===== src/rtl/ce_pulse_gen_pkg.sv =====
// ce_pulse_gen shared definitions
// State encoding and default datapath width.
package ce_pulse_gen_pkg;

  localparam int DEFAULT_WIDTH = 16;

  typedef enum logic {
    IDLE = 1'b0,
    RUN  = 1'b1
  } state_t;

endpackage


===== src/rtl/ce_phase_counter.sv =====
// ce_phase_counter: loadable down-counter
// Counts cycles between CE pulses; zero flag marks a pulse slot.
module ce_phase_counter
  import ce_pulse_gen_pkg::*;
#(
  parameter int width = DEFAULT_WIDTH
) (
  input  logic             i_clk,
  input  logic             i_rst,
  input  logic             i_load,
  input  logic             i_en,
  input  logic [width-1:0] i_load_val,
  output logic             o_zero
);

  logic [width-1:0] r_cnt;

  // Load has priority; decrement saturates at zero.
  always_ff @(posedge i_clk) begin
    if (i_rst) begin
      r_cnt <= '0;
    end else if (i_load) begin
      r_cnt <= i_load_val;
    end else if (i_en && (r_cnt != '0)) begin
      r_cnt <= r_cnt - 1'b1;
    end
  end

  assign o_zero = (r_cnt == '0);

endmodule


===== src/rtl/ce_pulse_gen.sv =====
// ce_pulse_gen: programmable CE strobe sequencer
// Issues COUNT pulses spaced PERIOD cycles apart (COUNT=0: free-run).
module ce_pulse_gen
  import ce_pulse_gen_pkg::*;
#(
  parameter int width = DEFAULT_WIDTH
) (
  input  logic             CLK,
  input  logic             RESET,
  input  logic             START,
  input  logic             STOP,
  input  logic [width-1:0] PERIOD,
  input  logic [width-1:0] COUNT,
  output logic             CE,
  output logic             BUSY,
  output logic             DONE,
  output logic [width-1:0] PULSES
);

  state_t           r_state;
  state_t           w_state_nx;
  logic             r_ce;
  logic             w_ce_nx;
  logic             r_done;
  logic             w_done_nx;
  logic [width-1:0] r_pulses;
  logic [width-1:0] w_pulses_nx;
  logic [width-1:0] r_cnt;
  logic [width-1:0] w_cnt_nx;
  logic [width-1:0] r_per;
  logic [width-1:0] w_per_nx;
  logic [width-1:0] w_in_per;
  logic [width-1:0] w_ph_val;
  logic             w_ph_load;
  logic             w_ph_en;
  logic             w_ph_zero;
  logic             w_last;

  // Reload value is P'-1; a zero period behaves like one.
  assign w_in_per = (PERIOD == '0) ? '0 : PERIOD - 1'b1;

  // Final pulse of a bounded run was issued last cycle.
  assign w_last = r_ce && (r_cnt != '0) && (r_pulses == r_cnt);

  ce_phase_counter #(
    .width(width)
  ) u_phase (
    .i_clk     (CLK),
    .i_rst     (RESET),
    .i_load    (w_ph_load),
    .i_en      (w_ph_en),
    .i_load_val(w_ph_val),
    .o_zero    (w_ph_zero)
  );

  // Next-state and next-output decode.
  always_comb begin
    w_state_nx  = r_state;
    w_ce_nx     = 1'b0;
    w_done_nx   = 1'b0;
    w_pulses_nx = r_pulses;
    w_cnt_nx    = r_cnt;
    w_per_nx    = r_per;
    w_ph_load   = 1'b0;
    w_ph_en     = 1'b0;
    w_ph_val    = r_per;
    unique case (r_state)
      IDLE: begin
        if (START && !STOP) begin
          w_state_nx  = RUN;
          w_ce_nx     = 1'b1;
          w_pulses_nx = {{(width-1){1'b0}}, 1'b1};
          w_cnt_nx    = COUNT;
          w_per_nx    = w_in_per;
          w_ph_load   = 1'b1;
          w_ph_val    = w_in_per;
        end
      end
      RUN: begin
        if (STOP || w_last) begin
          w_state_nx = IDLE;
          w_done_nx  = 1'b1;
        end else if (w_ph_zero) begin
          if ((r_cnt == '0) || (r_pulses < r_cnt)) begin
            w_ce_nx     = 1'b1;
            w_pulses_nx = r_pulses + 1'b1;
            w_ph_load   = 1'b1;
          end else begin
            w_state_nx = IDLE;
            w_done_nx  = 1'b1;
          end
        end else begin
          w_ph_en = 1'b1;
        end
      end
      default: w_state_nx = IDLE;
    endcase
  end

  // State and output registers.
  always_ff @(posedge CLK) begin
    if (RESET) begin
      r_state  <= IDLE;
      r_ce     <= 1'b0;
      r_done   <= 1'b0;
      r_pulses <= '0;
      r_cnt    <= '0;
      r_per    <= '0;
    end else begin
      r_state  <= w_state_nx;
      r_ce     <= w_ce_nx;
      r_done   <= w_done_nx;
      r_pulses <= w_pulses_nx;
      r_cnt    <= w_cnt_nx;
      r_per    <= w_per_nx;
    end
  end

  assign CE     = r_ce;
  assign BUSY   = (r_state == RUN);
  assign DONE   = r_done;
  assign PULSES = r_pulses;

endmodule


===== config.mk =====
export PLATFORM = asap7
export DESIGN_NAME = ce_pulse_gen
export DESIGN_NICKNAME = d
export VERILOG_FILES = /design/src/rtl/ce_pulse_gen_pkg.sv /design/src/rtl/ce_phase_counter.sv /design/src/rtl/ce_pulse_gen.sv
export SDC_FILE = /design/constraint.sdc
export NUM_CORES = 1
export LEC_CHECK = 0
export BUFFER_PORTS_ARGS = -buffer_cell BUFx2_ASAP7_75t_R
export CAP_MARGIN = 20
export CORE_MARGIN = 1.2
export CORE_UTILIZATION = 59
export CORNER = BC
export DETAILED_ROUTE_END_ITERATION = 8
export HOLD_SLACK_MARGIN = 12.0
export MAX_ROUTING_LAYER = M5
export PLACE_DENSITY = 0.79
export SKIP_LAST_GASP = 1
export SLEW_MARGIN = 10
export SYNTH_ARGS = -nofsm -noshare
export SYNTH_HDL_FRONTEND = slang
export SYNTH_SLANG_ARGS = --single-unit

===== constraint.sdc =====
# times in ps, capacitances in fF
create_clock -name CLK -period 410 [get_ports CLK]
set_clock_uncertainty 20 [all_clocks]
set_input_delay 41 -clock CLK [delete_from_list [all_inputs] [get_ports CLK]]
set_output_delay 41 -clock CLK [all_outputs]
set_load 1 [all_outputs]

# ---- After elaboration in Yosys (flattened, before gate mapping)
# Cells that the tools add are included.
# W data, S select, Z words.
dict set report classes {
  addsub 3
  n_lt_le_gt_ge 1
  n_eq_ne 5
  mux 24
  n_bitwise 1
  reduce_logical 16
}
# operator count
set ops {}
lappend ops {{$mux W16} 9}
lappend ops {{$logic_not A16 Y1} 3}
lappend ops {{$pmux W16 S2} 1}
lappend ops {{$reduce_bool A16 Y1} 2}
lappend ops {{$sub A16 B1 Y16 const B} 2}
lappend ops {{$add A16 B1 Y16 const B} 1}
lappend ops {{$eq A16 B16 Y1} 1}
lappend ops {{$lt A16 B16 Y1} 1}
lappend ops {{$mux W1} 12}
lappend ops {{$logic_and A1 B1 Y1} 4}
lappend ops {{$ne A2 B1 Y1 const B} 2}
lappend ops {{$ne A2 B2 Y1 const B} 2}
lappend ops {{$pmux W1 S2} 2}
lappend ops {{$reduce_and A4 Y1} 1}
lappend ops {{$logic_or A1 B1 Y1} 2}
lappend ops {{$reduce_and A2 Y1} 1}
lappend ops {{$reduce_bool A2 Y1} 1}
lappend ops {{$reduce_or A2 Y1} 1}
lappend ops {{$logic_not A1 Y1} 1}
lappend ops {{$not A1 Y1} 1}
dict set report totals {
  regBits 67
  in_bits 36
  out_inout_bits 19
  wordCells 57
}

# ---- Longest topological paths before layout
# Gate-level depths: netlist of run 1.
dict set report depth {
  word_depth 9
  depth_mapped 11
  ltp_nobuf 8
}

# ---- Modules after synthesis
# A second synthesis of run 1 with hierarchy kept.
dict set report unflattened {
  hier_cells 470
  hier_area_um2 61.805
}
# mod instances cells_each area_each_um2
set by_module_without_submodules {}
lappend by_module_without_submodules {ce_pulse_gen 1 327 44.119}
lappend by_module_without_submodules {ce_phase_counter 1 143 17.686}

# ---- Worst setup path before layout of run 1
# No wires, ideal clock.
dict set report synth_path {
  kind {register to register}
  startpoint {reg u_phase.r_cnt[0]}
  endpoint {reg r_pulses[4], in the netlist PULSES[4]}
  setup_time_ps 15.3
  t_arrival_ps 274.3
  required_time_ps 374.7
  setup_slack_ps 100.4
  stages_incl_launch_ff 10
  n_path_buf 1
  path_cell_list {DFFHQNx1 AND5x1 AND3x1 AND3x1 INVx1 OR5x1 OR3x1 BUFx2 OAI21x1 AND3x1}
}
dict set report synth_via {
  elab_chain_cells 3
}
# item line
set synth_lines {}
lappend synth_lines {{from (decl)} ce_phase_counter.sv:16} ;# logic [width-1:0] r_cnt;
lappend synth_lines {{from (signal assigned)} ce_phase_counter.sv:23} ;# r_cnt <= i_load_val;
lappend synth_lines {{from (signal assigned)} ce_phase_counter.sv:25} ;# r_cnt <= r_cnt - 1'b1;
lappend synth_lines {{$logic_not A16 Y1} ce_phase_counter.sv:29} ;# assign o_zero = (r_cnt == '0);
lappend synth_lines {{$ne A2 B1 Y1 (no line)} --}
lappend synth_lines {{$reduce_and A4 Y1 (no line)} --}
lappend synth_lines {{to (signal assigned)} ce_pulse_gen.sv:113} ;# r_pulses <= w_pulses_nx;
lappend synth_lines {{to (decl)} ce_pulse_gen.sv:26} ;# logic [width-1:0] r_pulses;
# No other way between the ends.
# A chain may end at the register's enable or synchronous reset.

# ---- Final worst setup path of run 1
dict set report layout_path {
  startpoint {reg u_phase.r_cnt[0]}
  endpoint {reg u_phase.r_cnt[6]}
}
dict set report layout_via {
  elab_chain_cells 6
  elab_cells_between_ends 13
  cone_classes {1 x add/sub; 8 x mux; 4 x reduce/logical}
}
# item
set layout_lines {}
lappend layout_lines {{parallel branches: the longest is 6 deep, another holds $sub A16 B1 Y16}}
# Parallel ways; which one is timed is not known. The select of a mux whose other input is x is not followed.

==> results of run 1 <==
state kept, by name, indices dropped and copies added (netlist names):
| register | cells |
|---|---|
| r_cnt | 16 |
| BUSY | 1 |
| u_phase.r_cnt | 16 |
| CE | 1 |
| r_per | 16 |
| PULSES | 16 |
| DONE | 1 |
cells by family (layout without fill, tap and decap cells):
family / after synthesis / after routing / synth area share, %
adder cells (fa/ha/maj): 2 / 2 / 0.434
flip-flops: 67 / 67 / 32.3
buffers and inverters: 77 / 168 / 7.34
XOR/XNOR: 21 / 21 / 5.57
AND/OR/NAND/NOR: 169 / 169 / 26.1
AO/OA/AOI/OAI: 136 / 136 / 28.2
power by group:
part / internal, mW / total, mW / switching, mW
Sequential: 0.279 / 0.302 / 0.0229
Clock: 0.0748 / 0.162 / 0.0870
Combinational: 0.129 / 0.247 / 0.118
Total: 0.482 / 0.711 / 0.228
routing by layer:
metal  global-route usage (%)  part of all wire (%)  up-vias
M1                          -                     -     1903
M2                       21.6                    38     2636
M3                       21.7                    51      272
M4                       3.55                   8.8       32
M5                       2.17                   2.4        0
M6                          -                     0        0
M7                          -                     0        -
synth_stat cells, types with 13 or more instances:
cell	n	share of area [%]
OR3x1	14	2.0
INVx1	46	3.3
AO32x1	15	2.9
AND2x2	19	2.8
OR2x2	13	1.9
OAI21x1	21	4.1
AND3x1	24	3.5
AO221x1	13	3.1
NAND2x1	54	7.8
DFFHQNx1	67	32
BUFx2	28	3.4
OA211x2	26	5.0
final timing paths:
check                                start                             to
max reg2reg  u_phase.r_cnt[0]$_SDFFE_PP0P_  u_phase.r_cnt[6]$_SDFFE_PP0P_
min                             PERIOD[14]           r_per[14]$_SDFF_PP0_
min reg2reg            r_per[4]$_SDFF_PP0_            r_per[4]$_SDFF_PP0_
max          u_phase.r_cnt[0]$_SDFFE_PP0P_  u_phase.r_cnt[6]$_SDFFE_PP0P_
worst min-delay path, delay by kind of cell:
kind                   cells  cell delay, ps
buffers and inverters      1              12
AO/OA/AOI/OAI              3              28
AND/OR/NAND/NOR            1              14
layout make-up:
class	count	share of cell area (%)
clock buffers	16	2.17
inverters	46	2.90
multi-input cells	328	52.6
flip-flops and latches	67	28.2
well taps	72	3.03
repair buffers	106	11.2
stage by stage:
stage	instances	util, %	worst slack (ps)
floorplan	472	-	100
global placement	569	65.8	65.5
detailed placement	569	65.8	63.3
CTS	632	70.8	69.7
global route	635	71.0	56.9
finish	635	71.0	64.0
==> out/results.tsv, run 1 <==
stage	metric	value	unit
critical_path	type of origin of the critical path	flip-flop	
layout	synth-to-layout area growth	14.8	%
sta	number of hold violations in the final report	0	
critical_path	endpoint type of the worst setup path	flip-flop	
layout	leading cell types in the layout, fill and taps excluded	BUFx2, DFFHQNx1, NAND2x1, INVx1, OA211x2	
synth	Yosys warnings	1	
place	area after detailed placement	64.2	um2
detailed_routing	routed length on M3	641	um
sta	total negative slack	0	ps
critical_path	Crit path max-delay family	compound AO/OA/AOI/OAI gates	
critical_path	register-to-register setup slack	64	ps
clocking	cts-stage hold buffer count	47	
sta	Peak Freq	2890	MHz
clocking	depth of the CTS H-tree	3	
clocking	# resized after CTS	0	
die	Placeable Area	97.6	um2
layout	net count reported at finish	594	
layout	most common cell after layout, fill and taps aside	BUFx2	
worst_hold_path	Worst Hold Depth	5	
detailed_routing	wire per inst	1.98	um
global_route	total congestion overflow	0	
synth	average instance area after synthesis	0.128	um2
critical_path	critical path data arrival time	372	ps
global_route	number of global-route vias before repair	4591	
clocking	Max Buffers Root-to-Sink	2	
clocking	total number of clock tree sinks	67	
detailed_routing	total number of vias	4843	
sta	unrepaired setup endpoints after global routing	false	
run	count of max-cap constraint violations	0	
layout	ratio of cells with drive above 1 in the final layout	43.3	%
place	half-perimeter wire length of the detailed placement result	860	um
critical_path	largest fanout on the critical path	33	
critical_path	CP Depth	8	
layout	area taken by flip-flops and latches	19.5	um2
layout	Diodes inserted	0	
synth	count of state elements after synthesis	67	
pwr	power after layout	711	uW
sta	count of pins over their slew limit	0	
global_route	all-layer global routing usage	13.2	%
die	die area	157	um2
synth	net count of the mapped netlist	508	
critical_path	largest stage delay on the critical path	51	ps
sta	number of endpoints failing setup at the final stage	0	
critical_path	worst endpoint required time	436	ps
sta	final critical-path share of the clock period	84.4	%
sta	Tmin final	346	ps
detailed_routing	Iteration-0 DRC Markers	205	
layout	post-route cell area	69.4	um2
sta	post-route worst hold slack	14.1	ps
layout	FILL cells	530	
detailed_routing	post-route DRC violation count	0	
die	Die Width	12.5	um
die	I/O pin count	55	
place	number of port buffers	54	
clocking	clock-pin slew reported for the worst setup and hold paths after clock tree synthesis	24	ps
detailed_routing	1st-pass router iterations	4	
pwr	power density of the placed cells	10200	mW/mm2
die	starting density of the core	61.9	%
synth	share of flip-flops with an asynchronous set or reset after synthesis	0	%
detailed_routing	detailed-route vias per instance	7.63	
place	final weighted congestion in routability-driven placement	0.648	
global_route	wire length of the first global-routing pass	2.08	mm
critical_path	buffering stage count on the worst path with inverters included	0	
worst_hold_path	worst hold path type	in -> reg	
synth	total standard cell area after synthesis	60.4	um2
die	site row count	36	
clocking	CTS Root Cell	BUFx2	
die	chip height	12.5	um
clocking	TritonCTS buffer count	9	
synth	synth unique cells	40	
global_route	largest net degree at the start of global routing	36	
clocking	CTS tree	done	
clocking	post-CTS setup-driven buffer insertion count	0	
sta	worst slew slack as a fraction of its limit	61.1	%
sta	transition time at the pin with the least slew margin	124	ps
critical_path	most repeated library cell on the critical path	AND5x1	
layout	multi-input gate area in the final layout	36.5	um2
detailed_routing	length of routed wiring on M2	472	um
synth	top flip-flop cell by instance count after synthesis	DFFHQNx1	
detailed_routing	amount of wire on M4 after detailed routing	110	um
synth	synthesized instance count	472	
pwr	leakage dissipation	44.1	nW
status	run status	finished, final reports clean	
critical_path	cell-by-cell trace of the critical path	AND5x1 > AND3x1 > AND5x1 > NAND3x1 > AO211x2 > OA21x2 > AO32x1 > AO33x2	
detailed_routing	wire length reported by the detailed router	1.26	mm
clocking	clock latency at the later pin of the worst-skew pair	47	ps
critical_path	Setup CP Type	reg -> reg	
pwr	Max VDD drop	4440	uV
synth	proportion of synthesized chip area in sequential cells	32.3	%
critical_path	depth of the worst register-to-register path	8	
detailed_routing	count of antenna-violating nets left after detailed routing	0	
critical_path	crit path max-delay cell type	DFFHQNx1	
Power figures use the tool's default switching activity.
==> run 2, diff against run 1 <==
--- a/config.mk
+++ b/config.mk
@@ -8,12 +8,12 @@
 export BUFFER_PORTS_ARGS = -buffer_cell BUFx2_ASAP7_75t_R
 export CAP_MARGIN = 20
 export CORE_MARGIN = 1.2
-export CORE_UTILIZATION = 59
+export CORE_UTILIZATION = 53
 export CORNER = BC
 export DETAILED_ROUTE_END_ITERATION = 8
 export HOLD_SLACK_MARGIN = 12.0
 export MAX_ROUTING_LAYER = M5
-export PLACE_DENSITY = 0.79
+export PLACE_DENSITY = 0.75
 export SKIP_LAST_GASP = 1
 export SLEW_MARGIN = 10
 export SYNTH_ARGS = -nofsm -noshare
==> constraint.sdc (replaced) <==
# times in ps, capacitances in fF
create_clock -name CLK -period 280 [get_ports CLK]
set_clock_uncertainty 20 [all_clocks]
set_input_delay 28 -clock CLK [delete_from_list [all_inputs] [get_ports CLK]]
set_output_delay 28 -clock CLK [all_outputs]
set_load 1 [all_outputs]
==> out/results.tsv, run 2 (same netlist as run 1, synthesis figures left out) <==
stage	metric	value	unit
sta	number of endpoints failing setup at the final stage	32	
critical_path	endpoint type of the worst setup path	flip-flop	
die	I/O pin count	55	
place	area after detailed placement	72.8	um2
layout	net count reported at finish	744	
critical_path	most repeated library cell on the critical path	BUFx6f	
sta	worst slew slack as a fraction of its limit	70.8	%
pwr	power density of the placed cells	13800	mW/mm2
place	number of port buffers	54	
layout	FILL cells	514	
critical_path	crit path max-delay cell type	DFFHQNx1	
critical_path	largest stage delay on the critical path	48	ps
clocking	Max Buffers Root-to-Sink	2	
sta	post-route worst hold slack	15.0	ps
run	count of max-cap constraint violations	0	
detailed_routing	wire per inst	1.91	um
layout	leading cell types in the layout, fill and taps excluded	BUFx2, BUFx3, DFFHQNx1, NAND2x1, INVx1	
global_route	largest net degree at the start of global routing	32	
detailed_routing	Iteration-0 DRC Markers	182	
sta	Tmin final	292	ps
layout	most common cell after layout, fill and taps aside	BUFx2	
layout	Diodes inserted	0	
detailed_routing	detailed-route vias per instance	7.05	
clocking	total number of clock tree sinks	67	
global_route	number of global-route vias before repair	5268	
place	half-perimeter wire length of the detailed placement result	1.01	mm
layout	synth-to-layout area growth	38.1	%
sta	Peak Freq	3430	MHz
clocking	CTS tree	done	
critical_path	worst endpoint required time	300	ps
die	Die Width	13.1	um
global_route	all-layer global routing usage	14.2	%
detailed_routing	count of antenna-violating nets left after detailed routing	0	
sta	number of hold violations in the final report	0	
die	chip height	13.1	um
global_route	total congestion overflow	0	
critical_path	type of origin of the critical path	flip-flop	
critical_path	cell-by-cell trace of the critical path	XNOR2x2 > OA211x2 > AO22x2 > AO221x1 > AO211x2 > OA21x2 > BUFx6f > BUFx6f > NAND2x1 > AO33x2	
clocking	TritonCTS buffer count	9	
status	violations in the final reports	negative setup slack	
clocking	depth of the CTS H-tree	3	
clocking	clock latency at the later pin of the worst-skew pair	49	ps
critical_path	largest fanout on the critical path	8	
die	die area	171	um2
place	final weighted congestion in routability-driven placement	0.595	
die	Placeable Area	109	um2
detailed_routing	1st-pass router iterations	6	
clocking	CTS Root Cell	BUFx2	
sta	unrepaired setup endpoints after global routing	true	
sta	transition time at the pin with the least slew margin	93.6	ps
sta	worst setup slack after layout	-11.9	ps
layout	post-route cell area	83.5	um2
detailed_routing	post-route DRC violation count	0	
pwr	Max VDD drop	7980	uV
global_route	wire length of the first global-routing pass	2.39	mm
critical_path	critical path data arrival time	311	ps
die	starting density of the core	55.6	%
detailed_routing	total number of vias	5561	
detailed_routing	wire length reported by the detailed router	1.51	mm
clocking	clock-pin slew reported for the worst setup and hold paths after clock tree synthesis	27	ps
pwr	leakage dissipation	60.4	nW
sta	count of pins over their slew limit	0	
die	site row count	38	
layout	ratio of cells with drive above 1 in the final layout	57.9	%
worst_hold_path	worst hold path type	in -> reg	
status	run status	finished with violations	
critical_path	Setup CP Type	reg -> reg	
sta	final critical-path share of the clock period	104	%
## run 2: layout make-up
type                       instances  area, um2  share of cell area [%]
multi-input combinational        330       37.6                    45.0
timing repair buffer             254       20.6                    24.7
sequential                        67       19.6                    23.5
tap                               76       2.22                    2.66
inverter                          46       2.03                    2.43
clock buffer                      15       1.34                    1.61
clock inverter                     1     0.0729                  0.0874
## run 2: critical path, delay by kind of cell (launching register included)
| family | cells | cell delay (ps) |
|---|---|---|
| compound gates | 6 | 143 |
| xor+xnor | 1 | 27 |
| buf+inv | 2 | 32 |
| flops | 1 | 48 |
| simple gates | 1 | 9 |
## run 2: final timing paths
path	slack, ps	endpoint	startpoint	cells past startpoint
max	-12	u_phase.r_cnt[7]$_SDFFE_PP0P_	r_cnt[11]$_SDFFE_PP0P_	10
min	15	r_per[10]$_SDFF_PP0_	START	5
max reg2reg	-12	u_phase.r_cnt[7]$_SDFFE_PP0P_	r_cnt[11]$_SDFFE_PP0P_	10
min reg2reg	24	r_per[4]$_SDFF_PP0_	r_per[4]$_SDFF_PP0_	2
## run 2: report_power, final
group / switching, mW / internal, mW
logic: 0.212 / 0.276
registers: 0.0269 / 0.409
clock network: 0.132 / 0.0990
## run 2: repair_timing
| action | 4_1_cts | 5_1_grt |
|---|---|---|
| hold buffers | 93 | 3 |
| setup endpoints to repair | 32 | 34 |
| endpoints found under the hold margin | 43 | 3 |
| gates resized for setup | 4 | 14 |
| gates cloned | 3 | 0 |
| setup buffers | 7 | 10 |
| pin swaps | 7 | 31 |
## run 2: layer usage
layer / routed length, um / track usage [%] / vias to the layer above / part of all wire, %
M6: 0 / - / 0 / 0
M4: 121 / 3.44 / 44 / 8.0
M7: 0 / - / - / 0
M3: 822 / 24.7 / 308 / 55
M2: 521 / 21.8 / 3002 / 35
M5: 39 / 2.56 / 0 / 2.6
M1: - / - / 2207 / -
## run 2: through the flow
stage	power (mW)	setup TNS (ps)	util, %	setup slack, ps	std cells
2_1_floorplan	0.787	-108	-	-10.9	472
3_3_place_gp	0.876	-263	67.0	-16.1	657
3_5_place_dp	0.880	-326	67.0	-18.9	657
4_1_cts	1.14	-257	75.5	-10.7	776
5_1_grt	1.19	-390	76.9	-16.0	789
6_report	1.15	-258	76.9	-11.9	789
==> run 3, diff against run 2 <==
--- a/config.mk
+++ b/config.mk
@@ -10,6 +10,7 @@
 export CORE_MARGIN = 1.2
 export CORE_UTILIZATION = 53
 export CORNER = BC
+export CTS_BUF_LIST = BUFx16f_ASAP7_75t_R
 export DETAILED_ROUTE_END_ITERATION = 8
 export HOLD_SLACK_MARGIN = 12.0
 export MAX_ROUTING_LAYER = M5
==> out/results.tsv, run 3 (same netlist as run 1, synthesis figures left out) <==
stage	metric	value	unit
status	run status	finished with violations	
status	violations in the final reports	negative setup slack	
layout	leading cell types in the layout, fill and taps excluded	BUFx3, BUFx2, DFFHQNx1, NAND2x1, INVx1	
clocking	depth of the CTS H-tree	3	
sta	Peak Freq	3430	MHz
sta	unrepaired setup endpoints after global routing	true	
layout	Diodes inserted	0	
place	final weighted congestion in routability-driven placement	0.595	
sta	number of hold violations in the final report	0	
sta	Tmin final	291	ps
sta	worst slew slack as a fraction of its limit	70.5	%
global_route	total congestion overflow	0	
global_route	wire length of the first global-routing pass	2.32	mm
layout	net count reported at finish	701	
place	area after detailed placement	72.8	um2
detailed_routing	1st-pass router iterations	4	
clocking	clock-pin slew reported for the worst setup and hold paths after clock tree synthesis	9	ps
clocking	total number of clock tree sinks	67	
place	half-perimeter wire length of the detailed placement result	1.01	mm
die	site row count	38	
sta	total negative slack	-228	ps
sta	transition time at the pin with the least slew margin	94.4	ps
global_route	largest net degree at the start of global routing	32	
critical_path	Setup CP Type	reg -> reg	
global_route	number of global-route vias before repair	5120	
detailed_routing	detailed-route vias per instance	7.15	
worst_hold_path	worst hold path type	in -> reg	
sta	number of endpoints failing setup at the final stage	31	
clocking	TritonCTS buffer count	9	
pwr	leakage dissipation	62.0	nW
critical_path	critical path data arrival time	304	ps
detailed_routing	post-route DRC violation count	0	
detailed_routing	count of antenna-violating nets left after detailed routing	0	
pwr	power density of the placed cells	16600	mW/mm2
critical_path	type of origin of the critical path	flip-flop	
place	number of port buffers	54	
detailed_routing	total number of vias	5331	
die	Placeable Area	109	um2
detailed_routing	Iteration-0 DRC Markers	187	
die	Die Width	13.1	um
detailed_routing	wire per inst	1.99	um
critical_path	worst endpoint required time	293	ps
die	chip height	13.1	um
global_route	all-layer global routing usage	13.8	%
layout	synth-to-layout area growth	37.5	%
die	die area	171	um2
pwr	Max VDD drop	10400	uV
layout	ratio of cells with drive above 1 in the final layout	55.4	%
sta	count of pins over their slew limit	0	
layout	Final Non-Filler Cells	746	
die	starting density of the core	55.6	%
clocking	CTS Root Cell	BUFx16f	
detailed_routing	wire length reported by the detailed router	1.48	mm
sta	final critical-path share of the clock period	104	%
clocking	CTS tree	done	
place	worst-case setup slack after placement	-18.9	ps
layout	post-route cell area	83.1	um2
place	placed insts	657	
critical_path	endpoint type of the worst setup path	flip-flop	
critical_path	largest fanout on the critical path	15	
run	count of max-cap constraint violations	0	
sta	worst setup slack after layout	-11.3	ps
clocking	Max Buffers Root-to-Sink	2	
clocking	clock latency at the later pin of the worst-skew pair	39	ps
die	I/O pin count	55	
==> run 3: cell count changes in the layout (fill, tap and decap cells not counted), moves of 2 or more <==
cell / delta
NOR3x2: +2
INVx2: +3
BUFx3: +6
NOR3x1: -2
BUFx2: -62
AND5x1: -3
BUFx16f: +9
INVx1: +3
AND5x2: +3
==> run 3: final cells by class <==
| type | instances | area (um2) |
|---|---|---|
| Inverter | 46 | 2.03 |
| Tap cell | 76 | 2.22 |
| Sequential cell | 67 | 19.6 |
| Multi-Input combinational cell | 329 | 38.2 |
| Fill cell | 502 | 25.5 |
| Clock buffer | 9 | 2.89 |
| Timing Repair Buffer | 212 | 17.8 |
| Clock inverter | 7 | 0.379 |
==> run 3: metrics by stage <==
stage	hold slack [ps]	power (mW)	util (%)
after global placement	23.8	0.876	67.0
after global routing	14.9	1.41	76.5
after CTS	14.8	1.37	74.7
after floorplan	18.0	0.787	-
final	16.6	1.38	76.5
after detailed placement	23.8	0.880	67.0
==> run 3: final timing paths <==
path / from / end / slack, ps / depth (start not counted)
setup reg to reg: r_cnt[14]$_SDFFE_PP0P_ / u_phase.r_cnt[7]$_SDFFE_PP0P_ / -11 / 10
setup / recovery: r_cnt[14]$_SDFFE_PP0P_ / u_phase.r_cnt[7]$_SDFFE_PP0P_ / -11 / 10
hold reg to reg: r_per[11]$_SDFF_PP0_ / r_per[11]$_SDFF_PP0_ / 24 / 2
hold / removal: COUNT[4] / r_cnt[4]$_SDFFE_PP0P_ / 17 / 4
==> run 3: per-layer routing <==
metal  track usage, %  wire [um]  vias up
M7                  -          0        -
M6                  -          0        0
M5               2.44         34        0
M4               3.18        134       50
M3               24.3        806      295
M2               21.1        506     2869
M1                  -          -     2117
==> run 3: what timing repair did <==
item,4_1_cts,5_1_grt
pin swaps,14,15
cloned,1,2
hold endpoints to repair,36,0
setup endpoints to repair,32,33
hold buffers,46,0
gates resized for setup,8,14
setup buffers,13,11
==> run 3: where the power goes <==
part           total, mW  switching [mW]  internal, mW
Combinational      0.473           0.209         0.264
Sequential         0.442          0.0272         0.415
Clock              0.465           0.167         0.298
==> run 3: critical path, cell delays in order (launching register included) <==
cell and delay (ps):
DFFHQNx1 47, XNOR2x2 26, AND4x1 24, AND4x2 32
AO31x2 22, AO211x2 21, OA21x2 21, BUFx6f 17
BUFx3 17, NAND2x1 7, AO33x2 29
